--- config.mk ---
export PLATFORM = asap7
export DESIGN_NAME = inst_fetch
export DESIGN_NICKNAME = d
export VERILOG_FILES = /design/src/rtl/inst_fetch.sv
export SDC_FILE = /design/constraint.sdc
export NUM_CORES = 1
export LEC_CHECK = 0
export BUFFER_PORTS_ARGS = -buffer_cell BUFx2_ASAP7_75t_R
export CAP_MARGIN = 20
export CORE_MARGIN = 2
export CORE_UTILIZATION = 40
export CORNER = TC
export CTS_BUF_LIST = BUFx16f_ASAP7_75t_R
export CTS_CLUSTER_SIZE = 24
export DETAILED_ROUTE_END_ITERATION = 8
export GPL_TIMING_DRIVEN = 0
export PLACE_DENSITY = 0.7
export SLEW_MARGIN = 15
export SYNTH_ARGS = -nofsm -noshare
export SYNTH_HDL_FRONTEND = slang
export SYNTH_SLANG_ARGS = --single-unit
--- constraint.sdc ---
# times in ps, capacitances in fF
create_clock -name clk -period 680 [get_ports clk]
set_input_delay 102 -clock clk [delete_from_list [all_inputs] [get_ports clk]]
set_output_delay 102 -clock clk [all_outputs]
set_load 2 [all_outputs]
--- src/rtl/inst_fetch.sv ---
// Instruction fetch unit: one outstanding read on the instruction memory port, result handed to decode.
// Optional misaligned-fetch trap enabled by defining FETCH_ALIGN_CHECK_EN.
module inst_fetch #(
  parameter logic [31:0] RESET_PC = 32'h0000_0004,
  parameter logic [31:0] NOP_INST = 32'h0000_0013
) (
  input  logic        clk,
  input  logic        reset,
  input  logic [31:0] fetch_pc,
  input  logic        fetch_req,
  input  logic        flush,
  output logic        fetch_rdy,
  output logic        mem_req_valid,
  input  logic        mem_req_ready,
  output logic [31:0] mem_addr,
  input  logic        mem_rsp_valid,
  input  logic [31:0] mem_rdata,
  output logic        inst_valid,
  input  logic        inst_ready,
  output logic [31:0] inst_out,
  output logic [31:0] inst_pc,
  output logic        fetch_fault
);

  typedef enum logic [2:0] {IDLE, REQ, WAIT, HOLD, DRAIN} state_t;

  state_t state, state_nxt;
  logic   accept;
  logic   misalign;
  logic   take_fault;
  logic   capture;

`ifdef FETCH_ALIGN_CHECK_EN
  assign misalign = (fetch_pc[1:0] != 2'b00);
`else
  assign misalign = 1'b0;
`endif

  // Accepting a fetch only ever happens where the unit would otherwise fall back to IDLE,
  // so the accept path simply overrides the next state chosen below.
  always_comb begin
    fetch_rdy = 1'b0;
    state_nxt = state;
    capture   = 1'b0;
    case (state)
      IDLE: fetch_rdy = 1'b1;
      REQ: begin
        fetch_rdy = flush & ~mem_req_ready;
        if (flush)              state_nxt = mem_req_ready ? DRAIN : IDLE;
        else if (mem_req_ready) state_nxt = WAIT;
      end
      WAIT: begin
        fetch_rdy = flush & mem_rsp_valid;
        if (flush) begin
          state_nxt = mem_rsp_valid ? IDLE : DRAIN;
        end else if (mem_rsp_valid) begin
          state_nxt = HOLD;
          capture   = 1'b1;
        end
      end
      HOLD: begin
        fetch_rdy = inst_ready | flush;
        if (inst_ready | flush) state_nxt = IDLE;
      end
      DRAIN: begin
        fetch_rdy = mem_rsp_valid;
        if (mem_rsp_valid) state_nxt = IDLE;
      end
      default: state_nxt = IDLE;
    endcase
    accept     = fetch_req & fetch_rdy;
    take_fault = accept & misalign;
    if (accept) state_nxt = take_fault ? HOLD : REQ;
  end

  always_ff @(posedge clk) begin
    if (!reset) begin
      state         <= IDLE;
      mem_req_valid <= 1'b0;
      mem_addr      <= 32'h0;
      inst_valid    <= 1'b0;
      inst_out      <= NOP_INST;
      inst_pc       <= RESET_PC;
    end else begin
      state         <= state_nxt;
      mem_req_valid <= (state_nxt == REQ);
      inst_valid    <= (state_nxt == HOLD);
      if (accept) begin
        inst_pc <= fetch_pc;
        if (!take_fault) mem_addr <= {fetch_pc[31:2], 2'b00};
      end
      if (take_fault)   inst_out <= NOP_INST;
      else if (capture) inst_out <= mem_rdata;
    end
  end

`ifdef FETCH_ALIGN_CHECK_EN
  // Fault flag lives exactly as long as the faulting pseudo-instruction sits in HOLD.
  always_ff @(posedge clk) begin
    if (!reset) fetch_fault <= 1'b0;
    else        fetch_fault <= (state_nxt == HOLD) & (take_fault | fetch_fault);
  end
`else
  assign fetch_fault = 1'b0;
`endif

endmodule

==> run summary, run 1 <==
The final-report hold violation count came out at 0. Among all stages on the critical path, the largest delay is contributed by DFFHQNx1. The via count of the first global-routing pass was 4025. The slew at the pin closest to its max-slew limit came out at 69.6 ps.

The count of distinct cell types in the synthesized netlist is 19. The number of buffers between clock root and the deepest sink is 2. The final HPWL from detailed placement is 1050 um. The worst-case clock skew came out at 3.19 ps.

The run finished with clean final reports. The worst setup path is of the flip-flop to primary output kind. The starting density of the core is 41.3%. The final route contains 3864 vias. The number of cells upsized or downsized after cts came out at 0.

For this run, the number of Yosys warnings is 1. The number of slew-limit violations in the final report came out at 0. The number of register bits inferred by synthesis is 70. The wire length per cell after detailed routing came out at 1.93 um.

The part of the Yosys area used for sequential elements came out at 41.8%. The placer congestion estimate is 0.556. In the routed layout, each cell is associated on average with a via count of 5.84.

The worst hold path belongs to the class flip-flop to flip-flop. The type of destination of the critical path is a primary output. The startpoint class of the critical path is a flip-flop. The post-layout minimum cycle time is 408 ps.

The maximum vdd drop is 0.00345 V. In this run the cell area measured after placement is 63.4 sq um. The number of buffers inserted during clock tree synthesis is 9. The setup fix buffers added after clock tree synthesis is 0.

The area share of the largest cell type after synthesis came out at 41.8%. Clock tree synthesis selected as its root buffer the cell BUFx16f. Clock latency on the worst-skew pair, taken at its later pin, is 46 ps. The average cell area after synthesis is 0.123 sq um. The synthesized netlist devotes 0% of its cell area to adder and majority cells. The fmax came out at 2450 MHz. The area growth from synthesis to final layout came out at 37.6%. The setup TNS after final layout came out at 0 ps.

The floorplan die height came out at 15.1 um. The leakage power is 63.0 nW. The final net count is 648. The relative slew slack is 78.2%.

The area fraction in compound gates after synthesis is 29.4%. Traced cell by cell, the critical path runs through INVx2, OA211x2, OA21x2, BUFx6f, BUFx2, OR2x2, BUFx2. The region available for standard cell placement spans 118 sq um. The count of antenna-violating nets left after detailed routing came out at 0. The clock transition at the register clock pins on the worst setup and hold paths after CTS is 11 ps. The most numerous cell on the critical path is BUFx2. TritonCTS built the clock tree. Global routing consumed, over all layers together, 6.88% of the routing resources. Summing all non-filler instances in the final layout gives an area of 67.2 sq um. In this run the power density over the cells is 5400 mW/mm^2.

The first global-routing pass estimated 2030 um of wire. The worst path uses 60.0% of the clock period. The number of remaining DRC errors came out at 0. The horizontal die dimension came out at 15.1 um. The repair_antennas step left the layout with diodes totalling 0. The largest single stage delay on the critical path is 68 ps.

The DRC violation total after the first TritonRoute iteration came out at 106. After synthesis, the cell types taking the most area are DFFHQNx1, OA211x2, AOI211x1, INVx1, BUFx2. The worst path required time came out at 578 ps. The clock sink count came out at 70. The I/O pin count came out at 171. The arrival time of the worst setup path came out at 306 ps. The maximum number of pins on one net before global-route repair is 13.

The quantity of hold-fixing buffers added after cts is 0. The die area is 227 sq um. The number of H-tree branching levels is 3. In this run the worst path has a maximum fanout of 10. Setup repair after global routing left no endpoint under its margin.

The layout cell share with drive strength beyond 1 is 55.3%. Synthesis handed over a netlist of 398 instances. The biggest area contributor in the post-synthesis netlist is DFFHQNx1. The post-synthesis instance area is 48.9 sq um. Port buffering added 166 buffers. For this run, the detailed router's first-pass iteration total came to 3.

The final-report setup violation count came out at 0. The synthesized-area fraction occupied by xor and xnor cells came out at 0%. The wire length reported by the detailed router is 1280 um. The max capacitance violation total came out at 0. The total overflow reported by the global router is 0. After synthesis, the largest family of logic cells by area is compound AO/OA/AOI/OAI gates.

The worst hold slack across all endpoints came out at 58.2 ps. The fraction of the mapped netlist area in simple logic gates came out at 10.0%. The count of filler cells inserted in the layout came out at 642. The number of cell rows came out at 40.
==> logic make-up (layout without fill, tap and decap cells) <==
family	count (synthesis)	count (layout)
buffers and inverters	162	344
AOI/OAI and AO/OA	110	110
DFF	70	70
and+or+nand+nor	55	55
other	1	3
==> critical path: cells and delay by family, from the launching register on <==
family	cells	cell delay (ps)
compound gates	2	66
buf+inv	4	95
flops	1	68
simple gates	1	28
==> where the power goes <==
group          internal (mW)  switching [mW]  leakage, nW
Sequential             0.131         0.00402         15.6
Clock                  0.113          0.0556         5.96
Combinational         0.0298          0.0300         41.5
==> final cells by class <==
cell class	count	area (sq um)	area share, %
clock buffers	11	3.53	5.25
flip-flops and latches	70	20.4	30.4
inverters	103	4.55	6.76
clock inverters	5	0.335	0.499
tie cells	3	0.131	0.195
repair buffers	166	12.1	18.0
well taps	80	2.33	3.47
plain buffers	59	4.59	6.83
multi-input cells	165	19.3	28.6
==> path summary, 6_finish.rpt <==
| kind | from | endpoint | slack [ps] | cells past startpoint |
|---|---|---|---|---|
| hold reg to reg | inst_pc[14] | inst_pc[14] | 58 | 1 |
| setup reg to reg | state[0] | inst_pc[7] | 397 | 7 |
| setup / recovery | state[0] | fetch_rdy | 272 | 7 |
| hold / removal | inst_pc[14] | inst_pc[14] | 58 | 1 |
==> Yosys cell counts <==
library cell / count
OA211x2: 64
AOI21x1: 3
OA21x2: 3
TIELOx1: 1
OR2x2: 4
BUFx6f: 4
OR4x1: 2
INVx2: 1
NAND2x1: 37
AOI211x1: 31
INVx1: 101
OR3x1: 3
AO21x1: 8
INVx3: 1
OAI21x1: 1
NAND2x2: 1
AND2x2: 8
DFFHQNx1: 70
BUFx2: 55
==> flip-flops by register name (all words and copies together), names as in the netlist <==
name	cells
inst_out	32
mem_addr	1
state	3
mem_req_valid	1
inst_pc	32
inst_valid	1
==> stage by stage <==
stage / worst slack, ps / power [mW] / cells / util, %
2_1_floorplan: 340 / 0.175 / 400 / -
3_3_place_gp: 288 / 0.198 / 646 / 53.5
3_5_place_dp: 286 / 0.198 / 646 / 53.5
4_1_cts: 271 / 0.366 / 662 / 56.8
5_1_grt: 263 / 0.374 / 662 / 56.8
6_report: 272 / 0.363 / 662 / 56.8
==> placed cells by master, fill, tap and decap left out, drive strengths merged <==
cell type / instances
BUF: 236
INV: 108
DFFHQN: 70
OA211: 64
NAND2: 38
AOI211: 31
AO21: 8
AND2: 8
OR2: 4
OA21: 3
AOI21: 3
OR3: 3
TIELO: 3
OR4: 2
OAI21: 1
==> metal layers <==
metal  track usage [%]  wire, um
M3                12.3       548
M5                5.27       155
M2                13.2       446
M4                3.40       129
M7                   0         0
M6                   0         0
No activity file was read; power rests on OpenSTA's default activity.
==> run 2: changes to the inputs <==
Settings changed: ABC_AREA set to 1, PLACE_DENSITY 0.7 to 0.69.
Clock period 680 ps to 390 ps, I/O delays scaled along.
==> run summary, run 2 <==
The starting density of the core came out at 41.0% (-0.24 points). Ranked by total cell area, the synthesized netlist is headed by DFFHQNx1, OA21x2, AOI21x1, OAI21x1, BUFx2. The instance count along the most critical hold path is 3 (+2). The path class of the tightest hold or removal check is input port to flip-flop. The relative slew slack is 74.8% (-3.4 points). The largest incremental delay on the critical path came out at 51 ps (-17 ps). In the layout the commonest cells are BUFx2, INVx1, DFFHQNx1.

The part of the Yosys area used for sequential elements is 40.0% (-1.8 points). The aggregate global-route resource usage came out at 6.49% (-0.39 points). The worst hold path terminates at inst_pc[2]. The depth of the most critical reg-to-reg path came out at 9 (+2).

The maximum vdd drop is 0.00577 V (+67%). The type of the setup path with the least slack is flip-flop to primary output. The count of distinct cell types in the synthesized netlist is 23 (+4). The final HPWL from detailed placement is 1070 um (+2.0%). The wire length per cell after detailed routing is 1.85 um (-4.4%). The number of instances in the synthesized netlist is 413 (+3.8%).

The number of cell rows is 41 (+2.5%). The final net count came to 663 (+2.3%). The leakage power is 67.0 nW (+6.3%). The floorplan die height came out at 15.3 um (+1.6%).

The slew at the pin closest to its max-slew limit is 80.6 ps (+11.0 ps). The worst hold slack across all endpoints came out at 36.2 ps (-22.0 ps). The maximum number of pins on one net before global-route repair came out at 12 (-1). The setup TNS after final layout came to 0 ps (unchanged).

The number of buffers between clock root and the deepest sink came out at 2 (unchanged). The number of slew-limit violations in the final report came out at 0 (unchanged). The peak fanout along the critical path came to 7 (-3).

The via count of the first global-routing pass came out at 3791 (-5.8%). The count of filler cells inserted in the layout is 668 (+4.0%). The number of antenna cells inserted came out at 0 (unchanged). Summed over all instances, the cell type with the most area after synthesis is DFFHQNx1. The die area came out at 234 sq um (+3.2%). The power per cell area came out at 8610 mW/mm^2 (+59%).

The largest registers in the layout are inst_out (32), inst_pc (32), state (3). The count of antenna-violating nets left after detailed routing came out at 0 (unchanged). TritonCTS built the clock tree. The number of buffer cells added on primary ports is 166 (unchanged). The DRC violation total after the first TritonRoute iteration came out at 44 (-58%).

The quantity of hold-fixing buffers added after cts came out at 0 (unchanged). The final-report hold violation count is 0 (unchanged). The wire length of the first global-routing pass came out at 1920 um (-5.3%). The number of vias in the routed layout is 3895 (+0.80%). The startpoint identified for the worst register-to-register timing path is state[1]. The detailed-routing iteration count for the pre-antenna-repair pass was 4 (+1). The end-of-flow core utilization came out at 55.4% (-1.4 points). The average cell area after synthesis came to 0.124 sq um (+0.62%). The horizontal die dimension was 15.3 um (+1.6%). The number of H-tree branching levels is 3 (unchanged). The startpoint class of the critical path is a flip-flop. The tree is rooted in a BUFx16f.

The setup fix buffers added after clock tree synthesis is 0 (unchanged). The critical path goes through BUFx6f, NAND2x2, NOR2x1, OAI21x1, OAI21x1, BUFx2. The layout cell share with drive strength beyond 1 came out at 52.6% (-2.7 points). The number of register bits inferred by synthesis came to 70 (unchanged).

The number of buffers inserted during clock tree synthesis came out at 9 (unchanged). Setup repair after global routing left no endpoint under its margin. The worst setup path is captured at a primary output. The wire length reported by the detailed router is 1260 um (-2.0%). The area share of the largest cell type after synthesis is 40.0% (-1.8 points). The cell with the largest stage delay on the worst path is DFFHQNx1.

Counting stages on the worst path, the most repeated cell is OAI21x1. The arrival time of the worst setup path came out at 237 ps (-69 ps). The most common cell in the netlist is INVx1. The fmax is 3380 MHz. The run finished with clean final reports. The number of vias per cell is 5.74 (-1.7%). The clock transition at the register clock pins on the worst setup and hold paths after CTS came out at 11 ps (about the same). The final-report setup violation count was 0 (unchanged).

The worst-case clock skew is 4.04 ps (+0.852 ps). The area growth from synthesis to final layout is 35.0%. The post-synthesis async set-or-reset flop share came out at 0% (unchanged). The worst path required time is 332 ps (-246 ps). The post-route fraction of the period consumed by the critical path came out at 75.8%. The max capacitance violation total is 0 (unchanged). The flip-flop cell with the highest count after synthesis is DFFHQNx1. The count of warnings emitted by yosys is 1 (unchanged). The post-synthesis instance area came out at 51.0 sq um (+4.4%). The leading cell type in the layout, fill and taps excluded is BUFx2. The total overflow reported by the global router came to 0 (unchanged). For the finished layout, the period the worst path requires is 295 ps. The I/O pin count is 171 (unchanged). The internal reg-to-reg setup slack was 125 ps (-271 ps). The number of cells upsized or downsized after cts came out at 0 (unchanged). The insertion delay to the later sink of the worst-skew pair came out at 47 ps (about the same). The number of remaining DRC errors came out at 0 (unchanged).

The clock sink count is 70 (unchanged). Sorting the synthesized cells by how often they occur yields INVx1, DFFHQNx1, OA21x2. The area of the core came out at 124 sq um (+5.0%). The startpoint identified for the worst hold timing path is fetch_pc[2].

The terminus of the critical flop-to-flop path is inst_pc[27]. The placer congestion estimate came to 0.557 (+0.20%).
-- run 2: cell types whose count changed after synthesis, sizes merged, moves of 3 or more --
| cell | previous run | this run |
|---|---|---|
| AOI21 | 3 | 39 |
| NAND2 | 38 | 41 |
| NAND3 | 0 | 3 |
| AND2 | 8 | 1 |
| NOR3 | 0 | 3 |
| NOR2 | 0 | 9 |
| OA211 | 64 | 0 |
| OR2 | 4 | 0 |
| OAI21 | 1 | 37 |
| OA21 | 3 | 58 |
| INV | 103 | 80 |
| AOI211 | 31 | 0 |
-- run 2: layout make-up --
class	instances	area, sq um	area share (%)
multi-input cells	204	22.1	32.1
well taps	82	2.39	3.47
plain buffers	58	4.86	7.05
clock buffers	9	2.89	4.19
repair buffers	166	12.1	17.6
inverters	80	3.57	5.19
flip-flops and latches	70	20.4	29.6
clock inverters	7	0.394	0.572
tie cells	3	0.131	0.191
-- run 2: how the worst max path moves through the flow --
stage,cells past startpoint,slack (ps),from,endpoint
after global placement,8,122,flush,inst_pc[7]
after global routing,6,84,state[2],fetch_rdy
after CTS,6,91,state[2],fetch_rdy
after detailed placement,8,121,flush,inst_pc[7]
after floorplan,8,136,flush,inst_pc[11]
final,6,95,state[2],fetch_rdy
-- run 2: report_power, final --
group	total (mW)	internal, mW	switching, mW
combinational	0.110	0.0488	0.0615
clock	0.254	0.162	0.0923
sequential	0.229	0.226	0.00229
total	0.593	0.437	0.156
-- run 2: cell families after synthesis --
kind of cell	share of synthesized area [%]
AO/OA/AOI/OAI	30.8
flip-flops	40.0
buffers and inverters	16.5
other	0.0857
AND/OR/NAND/NOR	12.6
-- run 2: worst max-delay path, delay by kind of cell (launching register included) --
family,cells,cell delay [ps]
AND/OR/NAND/NOR,2,45
AO/OA/AOI/OAI,2,40
buffers and inverters,2,53
flip-flops,1,51
-- run 2: routing by layer --
layer  track usage [%]  wire [um]  part of all wire (%)
M5                2.85         74                   5.9
M7                   0          0                     0
M2                13.0        477                    38
M4                5.83        222                    18
M3                10.8        481                    38
M6                   0          0                     0
-- run 2: metrics by stage --
stage,setup slack (ps),instance area [sq um],instances,total power [mW]
floorplan,136,51.1,415,0.309
global placement,122,65.6,663,0.344
detailed placement,121,65.6,663,0.345
CTS,91.3,68.9,679,0.598
global route,84.2,68.9,679,0.610
finish,94.6,68.9,679,0.593
==> run 3: changes to the inputs <==
Settings changed: ABC_AREA 1 to 0, PLACE_DENSITY 0.69 to 0.72.
Clock period 390 ps to 240 ps, I/O delays scaled along.
==> run summary, run 3 (synthesized netlist as in run 1, its figures left out) <==
The fmax is 3420 MHz. The number of vias in the routed layout is 4046 (+3.9%). The worst setup path is launched from a flip-flop. The DRC violation total after the first TritonRoute iteration came to 117 (+170%). The power per cell area is 14900 mW/mm^2 (+73%). The cell sitting at the root of the clock tree is a BUFx16f. The final net count is 671 (+1.2%). The clock sink count came out at 70 (unchanged). The final-report setup violation count came to 52 (+52). The detailed-routed wire length on M4 was 134 um (-40%).

The post-route cell area was 72.3 sq um (+5.0%). The number of remaining DRC errors came out at 0 (unchanged). In this run the most critical hold path is launched from mem_rdata[31]. In this run the critical register-to-register path is launched from state[0]. The horizontal die dimension is 15.1 um (-1.6%). The switching power share of the total was 24.0% (-2.3 points). The library cell used most frequently in the layout, excluding fill and tap cells, is BUFx2. Setup repair after global routing could not meet its margin everywhere.

The quantity of hold-fixing buffers added after cts came out at 0 (unchanged). The wire length per cell after detailed routing is 1.94 um (+4.8%). The layout cell share with drive strength beyond 1 came to 60.0% (+7.4 points). The number of standard cells in the final layout excluding fillers came out at 685 (+0.88%). The clock tree from TritonCTS is done. In the layout the commonest cells are BUFx2, INVx1, DFFHQNx1. The max capacitance violation total came to 0 (unchanged).

The final reports fail on setup timing. The final HPWL from detailed placement came out at 1040 um (-3.0%). The count of antenna-violating nets left after detailed routing was 0 (unchanged).

The floorplan die height came to 15.1 um (-1.6%). The relative slew slack was 80.6% (+5.8 points). The sequential group share of total power is 35.5% (-3.1 points). The insertion delay to the later sink of the worst-skew pair came out at 47 ps (about the same).

The post-layout worst setup margin is -52.3 ps (-147 ps). The arrival time of the worst setup path is 256 ps (+19 ps). The worst setup path is captured at a primary output. The total overflow reported by the global router is 0 (unchanged). The number of buffers between clock root and the deepest sink is 2 (unchanged). The wire length of the first global-routing pass was 2010 um (+4.3%). The wire length reported by the detailed router came out at 1330 um (+5.7%). The post-layout minimum cycle time came out at 292 ps. The critical path in this run is classified as flip-flop to primary output. The I/O pin count is 171 (unchanged).

The number of H-tree branching levels was 3 (unchanged). The leakage power was 73.6 nW (+10%). The maximum number of pins on one net before global-route repair came out at 13 (+1). The relative contribution of the clock network to total power came to 46.7% (+3.9 points). The detailed-routing iteration count for the pre-antenna-repair pass is 4 (unchanged). The run finished, with violations left.

The number of cell rows was 40 (-2.4%). Dividing the final minimum period by the clock period gives 122%. The path class of the tightest hold or removal check is input port to flip-flop. The sum of routed wire segments on M2 is 473 um (-0.84%). The slew at the pin closest to its max-slew limit came out at 62.2 ps (-18.5 ps). From synthesis to final layout, the design area changed by 48.0%. The setup TNS after final layout came out at -1333 ps (-1333 ps). The peak fanout along the critical path is 5 (-2). The M3 wire length is 548 um (+14%).

Tracing the worst setup path back leads to its startpoint at state[1]. The area of the core is 118 sq um (-4.8%). The worst path required time came out at 204 ps (-128 ps). The worst-case clock skew is 3.58 ps (-0.460 ps). The number of buffer cells added on primary ports is 166 (unchanged). The die area is 227 sq um (-3.1%). The switching power summed over all nets is 259 uW (+66%). The number of vias per cell came out at 5.91 (+3.0%). In the final layout, the registers with the most flip-flops are inst_out (32), inst_pc (32), state (3). The aggregate global-route resource usage came out at 6.85% (+0.36 points).

The placer congestion estimate is 0.559 (+0.47%). The number of buffers inserted during clock tree synthesis came out at 9 (unchanged). The number of slew-limit violations in the final report is 0 (unchanged). The via count of the first global-routing pass is 3847 (+1.5%). The placed standard-cell area is 63.4 sq um (-3.3%). The number of antenna cells inserted was 0 (unchanged). The part of the total power dissipated in combinational logic is 17.8% (-0.8 points). The maximum vdd drop came out at 0.0104 V (+81%). The starting density of the core is 41.3% (+0.24 points). The clock transition at the register clock pins on the worst setup and hold paths after CTS is 11 ps (about the same). The final-report hold violation count is 0 (unchanged). The placed cell count is 646 (-2.6%).

The overall power after layout came out at 1.08 mW (+82%). The design internal power came out at 818 uW (+87%).
## run 3: metrics by stage
stage / util (%) / setup WS, ps / hold slack, ps
after detailed placement: 53.6 / -48.3 / 57.8
final: 61.1 / -52.3 / 22.1
after CTS: 59.2 / -62.1 / 21.2
after global routing: 61.1 / -59.9 / 20.3
after floorplan: - / -29.1 / 49.4
after global placement: 53.6 / -47.4 / 58.2
## run 3: area by class of cell
| type | count | area [sq um] |
|---|---|---|
| inverter | 103 | 4.55 |
| tap | 80 | 2.33 |
| fill | 640 | 46.1 |
| sequential | 70 | 20.4 |
| tie | 3 | 0.131 |
| timing repair buffer | 191 | 15.1 |
| clock buffer | 12 | 3.85 |
| clock inverter | 4 | 0.233 |
| buffer | 57 | 5.45 |
| multi-input combinational | 165 | 20.2 |
## run 3: worst paths after layout
path / end / slack [ps] / cells past startpoint
setup reg to reg: inst_pc[19] / -42 / 8
hold reg to reg: inst_pc[28] / 58 / 1
setup / recovery: fetch_rdy / -52 / 6
hold / removal: inst_out[31] / 22 / 2
## run 3: routing by layer
metal | vias to the layer above | global-route usage [%]
M7 | - | 0
M2 | 1999 | 13.5
M4 | 134 | 3.10
M3 | 264 | 11.9
M6 | 0 | 0
M5 | 2 | 5.71
M1 | 1647 | -
## run 3: timing repair
item	4_1_cts	5_1_grt
cloned	4	3
setup endpoints to repair	66	62
pin swaps	6	24
setup buffers	12	7
resized for setup	38	29
## run 3: power groups by stage
| stage | clock [mW] | sequential [mW] | combinational, mW |
|---|---|---|---|
| global route | 0.519 | 0.383 | 0.203 |
| floorplan | 0 | 0.389 | 0.107 |
| finish | 0.503 | 0.382 | 0.192 |
| global placement | 0 | 0.390 | 0.170 |
| detailed placement | 0 | 0.390 | 0.171 |
| CTS | 0.507 | 0.383 | 0.191 |
## run 3: worst max-delay path, stage by stage, from the launching register on
cell and delay [ps]:
DFFHQNx2 67, INVx3 14, OA211x2 37, OA21x2 30, BUFx12f 19, OR2x2 23
BUFx6f 18
